<file path="src/rtl/uart_pkg.sv">
// Shared UART definitions: parity encodings, scheduler state type and frame length helper.
package uart_pkg;

    localparam logic [1:0] PAR_NONE = 2'b00;
    localparam logic [1:0] PAR_ODD  = 2'b01;
    localparam logic [1:0] PAR_EVEN = 2'b10;

    typedef enum logic [1:0] {
        ST_IDLE = 2'd0,
        ST_SEND = 2'd1,
        ST_GAP  = 2'd2
    } sched_state_t;

    // Start bit + data bits + optional parity + one or two stop bits.
    function automatic logic [3:0] frame_len(input logic dnum, input logic snum,
                                             input logic [1:0] par);
        logic [3:0] len;
        len = dnum ? 4'd10 : 4'd9;
        if (par == PAR_ODD || par == PAR_EVEN) begin
            len = len + 4'd1;
        end
        if (snum) begin
            len = len + 4'd1;
        end
        return len;
    endfunction

endpackage

</file>
<file path="src/rtl/rr_arbiter.sv">
// Combinational round-robin arbiter: first requester at or after ptr, wrapping.
module rr_arbiter #(
    parameter int NUM_REQ = 4
) (
    input  logic [NUM_REQ-1:0]         req,
    input  logic [$clog2(NUM_REQ)-1:0] ptr,
    output logic [NUM_REQ-1:0]         grant,
    output logic [$clog2(NUM_REQ)-1:0] grant_idx,
    output logic                       valid
);
    localparam int IDX_W = $clog2(NUM_REQ);

    int   cand;
    logic found;

    always_comb begin
        grant_idx = '0;
        found     = 1'b0;
        cand      = 0;
        for (int k = 0; k < NUM_REQ; k++) begin
            cand = int'(ptr) + k;
            if (cand >= NUM_REQ) begin
                cand = cand - NUM_REQ;
            end
            if (!found && req[cand]) begin
                found     = 1'b1;
                grant_idx = IDX_W'(cand);
            end
        end
    end

    assign valid = found;

    generate
        for (genvar gi = 0; gi < NUM_REQ; gi++) begin : g_onehot
            assign grant[gi] = found && (grant_idx == IDX_W'(gi));
        end
    endgenerate

endmodule

</file>
<file path="src/rtl/uart_tx_scheduler.sv">
// Round-robin scheduler sharing one UART transmitter among NUM_REQ byte sources.
// Define UART_TX_SCHED_PRIO0_EN to give requester 0 absolute priority.
module uart_tx_scheduler
    import uart_pkg::*;
#(
    parameter int NUM_REQ = 4,
    parameter int MIN_GAP = 1
) (
    input  logic                       clk,
    input  logic                       rst,
    input  logic [NUM_REQ-1:0]         req,
    input  logic [8*NUM_REQ-1:0]       req_data,
    input  logic                       cfg_dnum,
    input  logic                       cfg_snum,
    input  logic [1:0]                 cfg_par,
    input  logic [1:0]                 cfg_bd_rate,
    output logic [NUM_REQ-1:0]         ack,
    output logic [7:0]                 tx_data,
    output logic                       tx_start,
    output logic                       tx_dnum,
    output logic                       tx_snum,
    output logic [1:0]                 tx_par,
    output logic [1:0]                 tx_bd_rate,
    output logic                       busy,
    output logic [$clog2(NUM_REQ)-1:0] cur_src,
    output logic                       frame_done
);
    localparam int IDX_W = $clog2(NUM_REQ);
    localparam int GAP_W = (MIN_GAP > 1) ? $clog2(MIN_GAP) : 1;

    sched_state_t       state_q, state_d;
    logic [3:0]         cnt_q, cnt_d;
    logic [GAP_W-1:0]   gap_q, gap_d;
    logic [IDX_W-1:0]   rr_ptr_q, rr_ptr_d;
    logic [IDX_W-1:0]   cur_src_q, cur_src_d;
    logic [NUM_REQ-1:0] ack_q, ack_d;
    logic               frame_done_q, frame_done_d;
    logic [7:0]         tx_data_q, tx_data_d;
    logic               tx_dnum_q, tx_dnum_d;
    logic               tx_snum_q, tx_snum_d;
    logic [1:0]         tx_par_q, tx_par_d;
    logic [1:0]         tx_bd_rate_q, tx_bd_rate_d;

    logic [7:0]         src_byte [NUM_REQ];
    logic [NUM_REQ-1:0] arb_req, arb_grant, grant_onehot;
    logic [IDX_W-1:0]   arb_idx, grant_idx;
    logic               arb_valid, grant_valid, advance_ptr;

    generate
        for (genvar gi = 0; gi < NUM_REQ; gi++) begin : g_src_byte
            assign src_byte[gi] = req_data[8*gi +: 8];
        end
    endgenerate

`ifdef UART_TX_SCHED_PRIO0_EN
    // Requester 0 bypasses the rotation; the others rotate among themselves.
    assign arb_req      = {req[NUM_REQ-1:1], 1'b0};
    assign grant_valid  = req[0] | arb_valid;
    assign grant_idx    = req[0] ? '0 : arb_idx;
    assign grant_onehot = req[0] ? NUM_REQ'(1) : arb_grant;
    assign advance_ptr  = ~req[0];
`else
    assign arb_req      = req;
    assign grant_valid  = arb_valid;
    assign grant_idx    = arb_idx;
    assign grant_onehot = arb_grant;
    assign advance_ptr  = 1'b1;
`endif

    rr_arbiter #(
        .NUM_REQ (NUM_REQ)
    ) u_arb (
        .req       (arb_req),
        .ptr       (rr_ptr_q),
        .grant     (arb_grant),
        .grant_idx (arb_idx),
        .valid     (arb_valid)
    );

    always_comb begin
        state_d      = state_q;
        cnt_d        = cnt_q;
        gap_d        = gap_q;
        rr_ptr_d     = rr_ptr_q;
        cur_src_d    = cur_src_q;
        ack_d        = '0;
        frame_done_d = 1'b0;
        tx_data_d    = tx_data_q;
        tx_dnum_d    = tx_dnum_q;
        tx_snum_d    = tx_snum_q;
        tx_par_d     = tx_par_q;
        tx_bd_rate_d = tx_bd_rate_q;
        case (state_q)
            ST_IDLE: begin
                if (grant_valid) begin
                    ack_d        = grant_onehot;
                    cur_src_d    = grant_idx;
                    tx_data_d    = src_byte[grant_idx];
                    tx_dnum_d    = cfg_dnum;
                    tx_snum_d    = cfg_snum;
                    tx_par_d     = cfg_par;
                    tx_bd_rate_d = cfg_bd_rate;
                    // Frame length comes from the same cfg snapshot the transmitter sees.
                    cnt_d        = frame_len(cfg_dnum, cfg_snum, cfg_par) - 4'd1;
                    if (advance_ptr) begin
                        rr_ptr_d = (grant_idx == IDX_W'(NUM_REQ - 1)) ? '0
                                                                      : grant_idx + 1'b1;
                    end
                    state_d = ST_SEND;
                end
            end
            ST_SEND: begin
                if (cnt_q == 4'd0) begin
                    state_d      = ST_GAP;
                    frame_done_d = 1'b1;
                    gap_d        = GAP_W'(MIN_GAP - 1);
                end else begin
                    cnt_d = cnt_q - 4'd1;
                end
            end
            ST_GAP: begin
                if (gap_q == '0) begin
                    state_d = ST_IDLE;
                end else begin
                    gap_d = gap_q - 1'b1;
                end
            end
            default: state_d = ST_IDLE;
        endcase
    end

    always_ff @(posedge clk) begin
        if (rst) begin
            state_q      <= ST_IDLE;
            cnt_q        <= '0;
            gap_q        <= '0;
            rr_ptr_q     <= '0;
            cur_src_q    <= '0;
            ack_q        <= '0;
            frame_done_q <= 1'b0;
            tx_data_q    <= '0;
            tx_dnum_q    <= 1'b0;
            tx_snum_q    <= 1'b0;
            tx_par_q     <= '0;
            tx_bd_rate_q <= '0;
        end else begin
            state_q      <= state_d;
            cnt_q        <= cnt_d;
            gap_q        <= gap_d;
            rr_ptr_q     <= rr_ptr_d;
            cur_src_q    <= cur_src_d;
            ack_q        <= ack_d;
            frame_done_q <= frame_done_d;
            tx_data_q    <= tx_data_d;
            tx_dnum_q    <= tx_dnum_d;
            tx_snum_q    <= tx_snum_d;
            tx_par_q     <= tx_par_d;
            tx_bd_rate_q <= tx_bd_rate_d;
        end
    end

    assign tx_start   = (state_q == ST_SEND);
    assign busy       = (state_q != ST_IDLE);
    assign ack        = ack_q;
    assign cur_src    = cur_src_q;
    assign frame_done = frame_done_q;
    assign tx_data    = tx_data_q;
    assign tx_dnum    = tx_dnum_q;
    assign tx_snum    = tx_snum_q;
    assign tx_par     = tx_par_q;
    assign tx_bd_rate = tx_bd_rate_q;

endmodule

</file>
<file path="config.mk">
export PLATFORM = asap7
export DESIGN_NAME = uart_tx_scheduler
export DESIGN_NICKNAME = d
export VERILOG_FILES = /design/src/rtl/uart_pkg.sv /design/src/rtl/rr_arbiter.sv /design/src/rtl/uart_tx_scheduler.sv
export SDC_FILE = /design/constraint.sdc
export NUM_CORES = 1
export LEC_CHECK = 0
export ABC_AREA = 1
export BUFFER_PORTS_ARGS = -buffer_cell BUFx4_ASAP7_75t_R
export CAP_MARGIN = 0
export CORE_ASPECT_RATIO = 0.75
export CORE_UTILIZATION = 40
export CORNER = BC
export DETAILED_ROUTE_END_ITERATION = 16
export SKIP_LAST_GASP = 1
export SLEW_MARGIN = 10
export SYNTH_ARGS = -nofsm -noshare
export SYNTH_HDL_FRONTEND = slang
export SYNTH_SLANG_ARGS = --single-unit
</file>
<file path="constraint.sdc">
# times in ps, capacitances in fF
create_clock -name clk -period 280 [get_ports clk]
set_input_delay 14 -clock clk [delete_from_list [all_inputs] [get_ports clk]]
set_output_delay 14 -clock clk [all_outputs]
set_load 2 [all_outputs]
</file>
==> impl_metrics.py, run 1 <==
metrics = {
    "detailed_routing": {
        "wl_m4_um": 62,
        "final_antenna_net_count": 0,
        "firstDrtPassIters": 3,
        "first_iter_violations": 34,
        "drt-wirelength-per-cell_um": 1.576,
        "num_vias": 2357,
        "wirelength_um": 629,
        "post_drt_via_cell_ratio": 5.907,
        "m2_length_um": 275,
        "dr_wl_m3_um": 252,
        "drc": 0,
    },
    "clocking": {
        "cts_tree": "built",
        "ctsHoldBuffers": 8,
        "cts_sinks": 29,
        "postCtsSetupRepairBufs": 0,
        "clk_pin_slew_ps": 24,
        "numCtsBuffers": 5,
        "ctsResizeCount": 0,
        "clk_latency_ps": 38,
        "clockBufferDepth": 2,
        "cts_root_buf": "BUFx2",
        "ctsHtreeMaxLevel": 2,
    },
    "cells_and_area": {
        "multi_input_area_um2": 20.34,
        "diodes": 0,
        "stdcell_count": 399,
        "drive_above_1_share_pct": 35.86,
        "nets": 386,
        "area_delta_synth_final_pct": 27.87,
        "fillers": 431,
        "regArea_um2": 8.456,
        "final_util_pct": 52.77,
    },
    "timing": {
        "fmax_mhz": 3826,
        "post-route-min-period_ps": 261.4,
        "rsz0062_at_grt": "false",
        "fin_tns_setup_ps": 0,
        "finalSetupViolations": 0,
        "slew_viol_final": 0,
        "slew_headroom_pct": 74.76,
        "fin_crit_sh_pct": 93.35,
        "clock_skew_ps": 2.789,
        "tightest_slew_ps": 80.77,
        "finalHoldViolCount": 0,
    },
    "power": {
        "max-vdd-ir-drop_uv": 9832,
        "p_per_area_mw_per_mm2": 31720,
        "power_mw": 1.305,
        "power_leakage_nw": 26.29,
    },
    "flow_run": {
        "maxCapViolations": 0,
    },
    "synthesis": {
        "yosysTopAreaCell": "DFFHQNx1",
        "synth_area_per_cell_um2": 0.1205,
        "netlist_instances": 267,
        "synth_area_um2": 32.18,
        "yosysSeqAreaShare_pct": 26.28,
        "ys_async_sr_fraction_pct": 0,
        "synth-seq-cells": 29,
        "synthDistinctLibCells": 30,
        "synthFlopType": "DFFHQNx1",
        "yosys_warnings": 1,
        "synthTopCellsByArea": "DFFHQNx1 26%, NAND2x1 13%, OAI21x1 11%, NAND3x1 9.5%, NOR2x1 6.8%",
        "syn_nets": 311,
        "synth_top_cell_area_share_pct": 26.28,
    },
    "floorplanning": {
        "coreArea_um2": 77.97,
        "ios": 67,
        "start_util_pct": 41.27,
        "rows": 28,
        "die_h_um": 9.767,
        "die_area_um2": 120.7,
        "die_width_um": 12.36,
    },
    "outcome": {
        "run_status": "complete, no violations",
    },
    "min_path": {
        "whs_path_depth": 3,
        "hold_path_startpoint": "cfg_bd_rate[0]",
        "min_to": "tx_bd_rate[0]$_SDFFE_PP0P_",
        "min_path_type": "primary input to flop",
    },
    "critical_path": {
        "crit_path_start_kind": "flop",
        "crit_fanout": 16,
        "crit_path_end_kind": "flop",
        "required_ps": 309,
        "r2r_end": "tx_data[6]$_SDFFE_PP0P_",
        "reg2reg_slack_ps": 19,
        "cp_data_arrival_time_ps": 290,
        "ff2ff_path_depth": 12,
        "timing_worst_setup_path_type": "flop to flop",
        "path_cells": "BUFx6f, INVx3, NAND2x1, AOI21x1, NOR2x2, AOI21x1, NAND2x2, BUFx3, NAND3x1, NAND2x1, NOR2x1, OAI21x1",
        "r2r_start": "rr_ptr_q[0]$_SDFFE_PP0P_",
        "critical_path.max_stage_delay_ps": 41,
        "cp_slowest_cell": "DFFHQNx1",
    },
    "placement": {
        "dp.cells": 383,
        "io_buffers": 66,
        "dp_hpwl_um": 499.9,
        "place_congestion": 0.5310,
    },
    "global_route": {
        "overflow": 0,
        "grt_pass1_wl_um": 1061,
        "grt_pass1_vias": 2303,
        "grt.total_usage_pct": 6.852,
        "grt_start_max_net_pins": 19,
    },
}
==> critical path: cells and delay by family, from the launching register on <==
| family | cells | cell delay, ps |
|---|---|---|
| AND/OR/NAND/NOR | 6 | 81 |
| buffers and inverters | 3 | 71 |
| flip-flops | 1 | 41 |
| AO/OA/AOI/OAI | 3 | 44 |
==> worst max path at each step <==
stage / startpoint / to
final: rr_ptr_q[0]$_SDFFE_PP0P_ / tx_data[6]$_SDFFE_PP0P_
after global placement: rr_ptr_q[0]$_SDFFE_PP0P_ / tx_data[0]$_SDFFE_PP0P_
after CTS: rr_ptr_q[0]$_SDFFE_PP0P_ / tx_data[7]$_SDFFE_PP0P_
after global routing: rr_ptr_q[0]$_SDFFE_PP0P_ / tx_data[3]$_SDFFE_PP0P_
after detailed placement: rr_ptr_q[0]$_SDFFE_PP0P_ / tx_data[7]$_SDFFE_PP0P_
after floorplan: rr_ptr_q[0]$_SDFFE_PP0P_ / tx_data[5]$_SDFFE_PP0P_
==> cells in the mapped netlist (2+ instances only) <==
master and count:
NAND2x1 48, NOR2x2 2, BUFx5 3, AND3x1 3, OA21x2 5, BUFx3 2
OAI21x1 31, DFFHQNx1 29, BUFx12f 2, OR2x2 2, NOR2x1 25, NAND2x2 12
AOI21x1 7, AO21x1 4, AND2x2 10, INVx3 2, AO22x1 8, XOR2x2 2
NAND3x1 19, INVx1 41
==> registers in the layout, indices dropped and copies added, names as in the netlist <==
register,cells
cur_src,2
tx_bd_rate,2
frame_done,1
tx_snum,1
ack,4
state_q,2
tx_dnum,1
tx_data,8
tx_par,2
rr_ptr_q,2
cnt_q,4
==> stage by stage <==
step           worst slack, ps  cell area (µm²)  hold slack, ps
6_report                 18.63            41.14           2.564
4_1_cts                  23.93            41.14           1.897
3_3_place_gp             26.47            39.57           27.62
2_1_floorplan            44.48            32.18           8.734
3_5_place_dp             25.36            39.57           27.75
5_1_grt                  13.23            41.14          0.3782
==> metal layers <==
| layer | track usage (%) | vias to the layer above | part of all wire [%] |
|---|---|---|---|
| M1 | - | 986 | - |
| M2 | 16.53 | 1210 | 44 |
| M3 | 10.88 | 110 | 40 |
| M4 | 3.529 | 51 | 9.9 |
| M5 | 3.140 | 0 | 6.4 |
| M6 | 0 | 0 | 0 |
| M7 | 0 | - | 0 |
==> cells by family (layout without fill, tap and decap cells) <==
kind of cell	Yosys count	count (layout)	share of synthesized area, %
buffers and inverters	54	130	10.51
xor gates and xnor gates	4	4	2.039
and+or+nand+nor	123	123	40.55
AOI/OAI and AO/OA	57	57	20.62
DFF	29	29	26.28
==> layout make-up <==
| cell class | count | share of cell area (%) |
|---|---|---|
| Inverter | 44 | 4.855 |
| Clock buffer | 7 | 2.232 |
| Timing Repair Buffer | 78 | 18.78 |
| Sequential cell | 29 | 20.55 |
| Tap cell | 56 | 3.969 |
| Clock inverter | 1 | 0.1772 |
| Multi-Input combinational cell | 184 | 49.43 |
==> where the power goes <==
group          internal [mW]  switching (mW)
registers              0.258          0.0228
clock network         0.0817          0.0626
logic                  0.332           0.548
==> placed cells by master (no fill, tap or decap), drive strengths merged, types with 7 or more instances in the layout <==
cell type,synthesis,routed
INV,44,45
AO22,8,8
NOR2,27,27
AND2,10,10
NAND2,60,60
OAI21,31,31
DFFHQN,29,29
BUF,10,85
NAND3,19,19
AOI21,7,7
Power figures use the tool's default switching activity.
==> run 2, diff against run 1 <==
--- a/config.mk
+++ b/config.mk
@@ -6,12 +6,13 @@
 export NUM_CORES = 1
 export LEC_CHECK = 0
 export ABC_AREA = 1
-export BUFFER_PORTS_ARGS = -buffer_cell BUFx4_ASAP7_75t_R
+export BUFFER_PORTS_ARGS = -buffer_cell BUFx2_ASAP7_75t_R
 export CAP_MARGIN = 0
 export CORE_ASPECT_RATIO = 0.75
 export CORE_UTILIZATION = 40
 export CORNER = BC
 export DETAILED_ROUTE_END_ITERATION = 16
+export PLACE_DENSITY = 0.64
 export SKIP_LAST_GASP = 1
 export SLEW_MARGIN = 10
 export SYNTH_ARGS = -nofsm -noshare
==> impl_metrics.py, run 2 (synthesis results as in run 1) <==
metrics = {
    "power": {
        "p_per_area_mw_per_mm2": 31270,
        "power_leakage_nw": 23.95,
        "max-vdd-ir-drop_uv": 9061,
    },
    "clocking": {
        "cts_sinks": 29,
        "clockBufferDepth": 2,
        "clk_pin_slew_ps": 23,
        "numCtsBuffers": 5,
        "postCtsSetupRepairBufs": 0,
        "cts_tree": "built",
        "cts_root_buf": "BUFx2",
        "clk_latency_ps": 37,
        "ctsResizeCount": 0,
        "ctsHtreeMaxLevel": 2,
        "ctsHoldBuffers": 11,
    },
    "critical_path": {
        "r2r_start": "rr_ptr_q[0]$_SDFFE_PP0P_",
        "r2r_end": "tx_data[5]$_SDFFE_PP0P_",
        "crit_end": "tx_data[5]$_SDFFE_PP0P_",
        "crit_path_start_kind": "flop",
        "ff2ff_path_depth": 12,
        "cp_data_arrival_time_ps": 286,
        "reg2reg_slack_ps": 22,
        "crit_path_end_kind": "flop",
        "cp-startpoint": "rr_ptr_q[0]$_SDFFE_PP0P_",
        "timing_worst_setup_path_type": "flop to flop",
        "crit_fanout": 16,
        "required_ps": 307,
    },
    "cells_and_area": {
        "stdcell_count": 403,
        "regArea_um2": 8.456,
        "layout_common_cells": "84 x BUFx2, 48 x NAND2x1, 41 x INVx1",
        "final_common_cell": "BUFx2",
        "nets": 390,
        "diodes": 0,
        "largest_reg_flops": 8,
        "multi_input_area_um2": 20.34,
        "area_delta_synth_final_pct": 21.66,
        "fillers": 431,
        "drive_above_1_share_pct": 36.60,
    },
    "detailed_routing": {
        "drc": 0,
        "post_drt_via_cell_ratio": 5.856,
        "dr_wl_m3_um": 278,
        "wirelength_um": 631,
        "final_antenna_net_count": 0,
        "first_iter_violations": 22,
        "num_vias": 2360,
        "m2_length_um": 263,
        "firstDrtPassIters": 3,
        "wl_m4_um": 53,
        "drt-wirelength-per-cell_um": 1.566,
    },
    "placement": {
        "io_buffers": 66,
        "place_ws_ps": 25.00,
        "dp_hpwl_um": 497.2,
        "place_congestion": 0.5383,
        "dp.cells": 383,
    },
    "timing": {
        "post-route-min-period_ps": 258.5,
        "fin_crit_sh_pct": 92.31,
        "rsz0062_at_grt": "false",
        "slew_headroom_pct": 74.94,
        "finalHoldViolCount": 0,
        "finalSetupViolations": 0,
        "fin_tns_setup_ps": 0,
        "tightest_slew_ps": 80.20,
        "clock_skew_ps": 3.531,
        "slew_viol_final": 0,
        "layout_setup_ws_ps": 21.52,
        "fmax_mhz": 3869,
    },
    "floorplanning": {
        "die_area_um2": 120.7,
        "ios": 67,
        "die_h_um": 9.767,
        "start_util_pct": 41.27,
        "coreArea_um2": 77.97,
        "rows": 28,
        "die_width_um": 12.36,
    },
    "min_path": {
        "min_path_type": "primary input to flop",
    },
    "flow_run": {
        "maxCapViolations": 0,
    },
    "global_route": {
        "grt.total_usage_pct": 6.760,
        "overflow": 0,
        "grt_start_max_net_pins": 19,
        "grt_pass1_wl_um": 1048,
        "grt_pass1_vias": 2348,
    },
    "outcome": {
        "run_status": "complete, no violations",
    },
}
## run 2: how the worst min path moves through the flow
| stage | start | end | depth (start not counted) |
|---|---|---|---|
| after floorplan | rst | cnt_q[2]$_SDFFE_PP0P_ | 1 |
| after global placement | rst | cnt_q[2]$_SDFFE_PP0P_ | 2 |
| after detailed placement | rst | cnt_q[2]$_SDFFE_PP0P_ | 2 |
| after CTS | cfg_par[1] | tx_par[1]$_SDFFE_PP0P_ | 3 |
| after global routing | req_data[20] | tx_data[4]$_SDFFE_PP0P_ | 5 |
| final | req_data[16] | tx_data[0]$_SDFFE_PP0P_ | 5 |
## run 2: area by class of cell
type	count	share of cell area [%]
clock buffers	7	1.415
clock inverters	1	0.1862
inverters	44	5.102
multi-input cells	184	51.96
flip-flops and latches	29	21.60
well taps	56	4.171
repair buffers	82	15.57
## run 2: metrics by stage
stage | utilization (%) | area, µm² | hold WS [ps] | power (mW)
2_1_floorplan | - | 32.18 | 8.734 | 1.059
3_3_place_gp | 48.28 | 37.65 | 25.25 | 1.133
3_5_place_dp | 48.28 | 37.65 | 25.62 | 1.138
4_1_cts | 50.11 | 39.07 | 0.4292 | 1.233
5_1_grt | 50.21 | 39.15 | 0.3438 | 1.277
6_report | 50.21 | 39.15 | 1.385 | 1.224
## run 2: layer usage
| metal | GRT usage, % | part of all wire, % | vias up |
|---|---|---|---|
| M4 | 3.328 | 8.4 | 46 |
| M2 | 15.42 | 42 | 1207 |
| M7 | 0 | 0 | - |
| M3 | 11.86 | 44 | 113 |
| M6 | 0 | 0 | 0 |
| M1 | - | - | 994 |
| M5 | 2.730 | 5.5 | 0 |
## run 2: worst max-delay path: stages, from the launching register on
cell and delay [ps]:
DFFHQNx1 41, BUFx6f 23, INVx3 16, NAND2x1 16, AOI21x1 18, NOR2x2 16
AOI21x1 14, NAND2x2 13, BUFx3 34, NAND3x1 12, NAND2x1 14, NOR2x1 10
OAI21x1 12
## run 2: power by group
part | total (mW) | internal (mW) | switching [mW]
sequential | 0.281 | 0.258 | 0.0229
combinational | 0.847 | 0.299 | 0.549
clock | 0.0960 | 0.0389 | 0.0570
==> run 3, diff against run 2 <==
--- a/config.mk
+++ b/config.mk
@@ -12,9 +12,11 @@
 export CORE_UTILIZATION = 40
 export CORNER = BC
 export DETAILED_ROUTE_END_ITERATION = 16
-export PLACE_DENSITY = 0.64
+export PLACE_DENSITY = 0.65
 export SKIP_LAST_GASP = 1
 export SLEW_MARGIN = 10
 export SYNTH_ARGS = -nofsm -noshare
 export SYNTH_HDL_FRONTEND = slang
+export SYNTH_HIERARCHICAL = 1
+export SYNTH_MINIMUM_KEEP_SIZE = 0
 export SYNTH_SLANG_ARGS = --single-unit
==> impl_metrics.py, run 3 <==
metrics = {
    "outcome": {
        "run_status": "complete, no violations",
    },
    "min_path": {
        "min_to": "tx_bd_rate[1]$_SDFFE_PP0P_",
        "hold_path_startpoint": "cfg_bd_rate[1]",
        "min_path_type": "primary input to flop",
        "whs_path_depth": 3,
    },
    "synthesis": {
        "synth_area_um2": 30.84,
        "synth_comb_area_leader": "compound AO/OA/AOI/OAI gates",
        "synth_area_per_cell_um2": 0.1130,
        "synth_xor_xnor_area_share_pct": 2.175,
        "synthTopCellsByArea": "DFFHQNx1 27%, OA21x2 16%, NOR2x1 9.1%, NAND2x1 8.5%, AOI21x1 8.3%",
        "synth_compound_area_share_pct": 31.96,
        "synthDistinctLibCells": 26,
        "post-synth-top-count-cell": "OA21x2",
        "yosysTopAreaCell": "DFFHQNx1",
        "synth-adder-area-share_pct": 0,
        "synth-seq-cells": 29,
        "synthFlopType": "DFFHQNx1",
        "syn_nets": 317,
        "synth_top_cell_area_share_pct": 27.42,
        "netlist_instances": 273,
        "synth_common_cells": "48 x OA21x2, 43 x INVx1, 32 x NOR2x1, 30 x NAND2x1, 29 x DFFHQNx1",
        "yosys_warnings": 33,
        "yosysSeqAreaShare_pct": 27.42,
        "ys_async_sr_fraction_pct": 0,
        "synthSimpleGateAreaFrac_pct": 27.80,
    },
    "power": {
        "p_per_area_mw_per_mm2": 36670,
        "max-vdd-ir-drop_uv": 9333,
        "power_leakage_nw": 22.71,
    },
    "timing": {
        "fin_tns_setup_ps": 0,
        "clock_skew_ps": 2.174,
        "post-route-min-period_ps": 266.8,
        "rsz0062_at_grt": "false",
        "finalHoldViolCount": 0,
        "layout_setup_ws_ps": 13.20,
        "slew_viol_final": 0,
        "slew_headroom_pct": 76.36,
        "fmax_mhz": 3748,
        "finalSetupViolations": 0,
        "tightest_slew_ps": 75.64,
        "fin_crit_sh_pct": 95.28,
    },
    "cells_and_area": {
        "nets": 391,
        "drive_above_1_share_pct": 44.96,
        "largest_reg_flops": 8,
        "fin_area_um2": 37.92,
        "layout_common_cells": "73 x BUFx2, 48 x OA21x2, 41 x INVx1",
        "diodes": 0,
        "final_common_cell": "BUFx2",
        "area_delta_synth_final_pct": 22.98,
    },
    "clocking": {
        "clockBufferDepth": 2,
        "clk_latency_ps": 35,
        "numCtsBuffers": 5,
        "clk_pin_slew_ps": 19,
        "cts_root_buf": "BUFx2",
        "cts_sinks": 29,
        "cts_tree": "built",
        "ctsHtreeMaxLevel": 2,
    },
    "floorplanning": {
        "die_area_um2": 116.6,
        "die_width_um": 12.14,
        "rows": 27,
        "coreArea_um2": 73.61,
        "ios": 67,
        "start_util_pct": 41.89,
        "die_h_um": 9.604,
    },
    "critical_path": {
        "timing_worst_setup_path_type": "flop to flop",
        "r2r_start": "rr_ptr_q[0]$_SDFFE_PP0P_",
        "crit_path_end_kind": "flop",
        "cp_data_arrival_time_ps": 293,
        "crit_fanout": 12,
        "crit_path_start_kind": "flop",
        "reg2reg_slack_ps": 13,
        "required_ps": 306,
        "r2r_end": "tx_data[2]$_SDFFE_PP0P_",
        "ff2ff_path_depth": 16,
    },
    "detailed_routing": {
        "drc": 0,
        "wirelength_um": 587,
        "drt-wirelength-per-cell_um": 1.464,
        "firstDrtPassIters": 3,
        "first_iter_violations": 52,
        "num_vias": 2350,
        "final_antenna_net_count": 0,
        "post_drt_via_cell_ratio": 5.860,
    },
    "placement": {
        "dp_hpwl_um": 496.1,
        "dpl_cell_area_um2": 37.18,
        "place_congestion": 0.5601,
        "io_buffers": 66,
        "place_ws_ps": 5.359,
    },
    "global_route": {
        "grt_pass1_wl_um": 983,
        "grt.total_usage_pct": 6.393,
        "overflow": 0,
        "grt_start_max_net_pins": 20,
        "grt_pass1_vias": 2288,
    },
    "flow_run": {
        "maxCapViolations": 0,
    },
}
-- run 3: final cells by class --
| class | count | area [µm²] |
|---|---|---|
| clock buffers | 7 | 0.5540 |
| fillers | 412 | 35.69 |
| repair buffers | 77 | 5.934 |
| multi-input cells | 185 | 19.10 |
| inverters | 49 | 2.304 |
| well taps | 54 | 1.575 |
| flip-flops and latches | 29 | 8.456 |
-- run 3: logic make-up (layout without fill, tap and decap cells) --
group           Yosys count  in the layout
buf+inv                  59            133
flops                    29             29
simple gates             88             88
xor+xnor                  4              4
compound gates           93             93
-- run 3: how the worst max path moves through the flow --
stage,depth (start not counted),to,slack [ps],start
global route,16,tx_data[2]$_SDFFE_PP0P_,1,rr_ptr_q[0]$_SDFFE_PP0P_
floorplan,13,tx_data[5]$_SDFFE_PP0P_,2,rr_ptr_q[0]$_SDFFE_PP0P_
CTS,13,rr_ptr_q[1]$_SDFFE_PP0P_,10,rr_ptr_q[0]$_SDFFE_PP0P_
detailed placement,13,rr_ptr_q[1]$_SDFFE_PP0P_,5,rr_ptr_q[0]$_SDFFE_PP0P_
finish,16,tx_data[2]$_SDFFE_PP0P_,13,rr_ptr_q[0]$_SDFFE_PP0P_
global placement,13,rr_ptr_q[1]$_SDFFE_PP0P_,10,rr_ptr_q[0]$_SDFFE_PP0P_
-- run 3: layer usage --
metal / GRT usage [%] / routed length (µm) / up-vias
M7: 0 / 0 / -
M6: 0 / 0 / 0
M5: 1.741 / 25 / 0
M4: 4.562 / 87 / 31
M3: 11.14 / 232 / 144
M2: 13.92 / 242 / 1163
M1: - / - / 1012
-- run 3: critical path: stages (launching register included) --
cell	delay, ps
DFFHQNx1	40
INVx1	13
BUFx6f	20
NAND2x1	18
INVx1	14
NOR2x1	10
NAND2x1	11
NOR2x1	14
NAND2x1	9
OAI21x1	15
INVx3	8
NAND2x2	10
BUFx6f	19
OA21x2	17
OA21x2	16
NOR2x1	9
AOI21x1	9
-- run 3: power breakdown --
part / total, mW / internal (mW) / switching [mW]
combinational: 1.01 / 0.465 / 0.544
sequential: 0.294 / 0.266 / 0.0278
clock: 0.0872 / 0.0371 / 0.0501
-- run 3: metrics by stage --
stage,utilization (%),instances,power (mW),hold slack (ps)
floorplan,-,273,1.154,18.83
global placement,50.51,392,1.302,39.53
detailed placement,50.51,392,1.305,39.77
CTS,51.36,400,1.391,1.712
global route,51.52,401,1.448,0.5846
finish,51.52,401,1.391,2.407
-- run 3: repair_timing --
action                                 in CTS  in global routing
endpoints found under the hold margin       1                  0
hold buffers                                1                  0
setup endpoints to repair                   0                  6
resized for setup                           0                  2
setup buffers                               0                  1
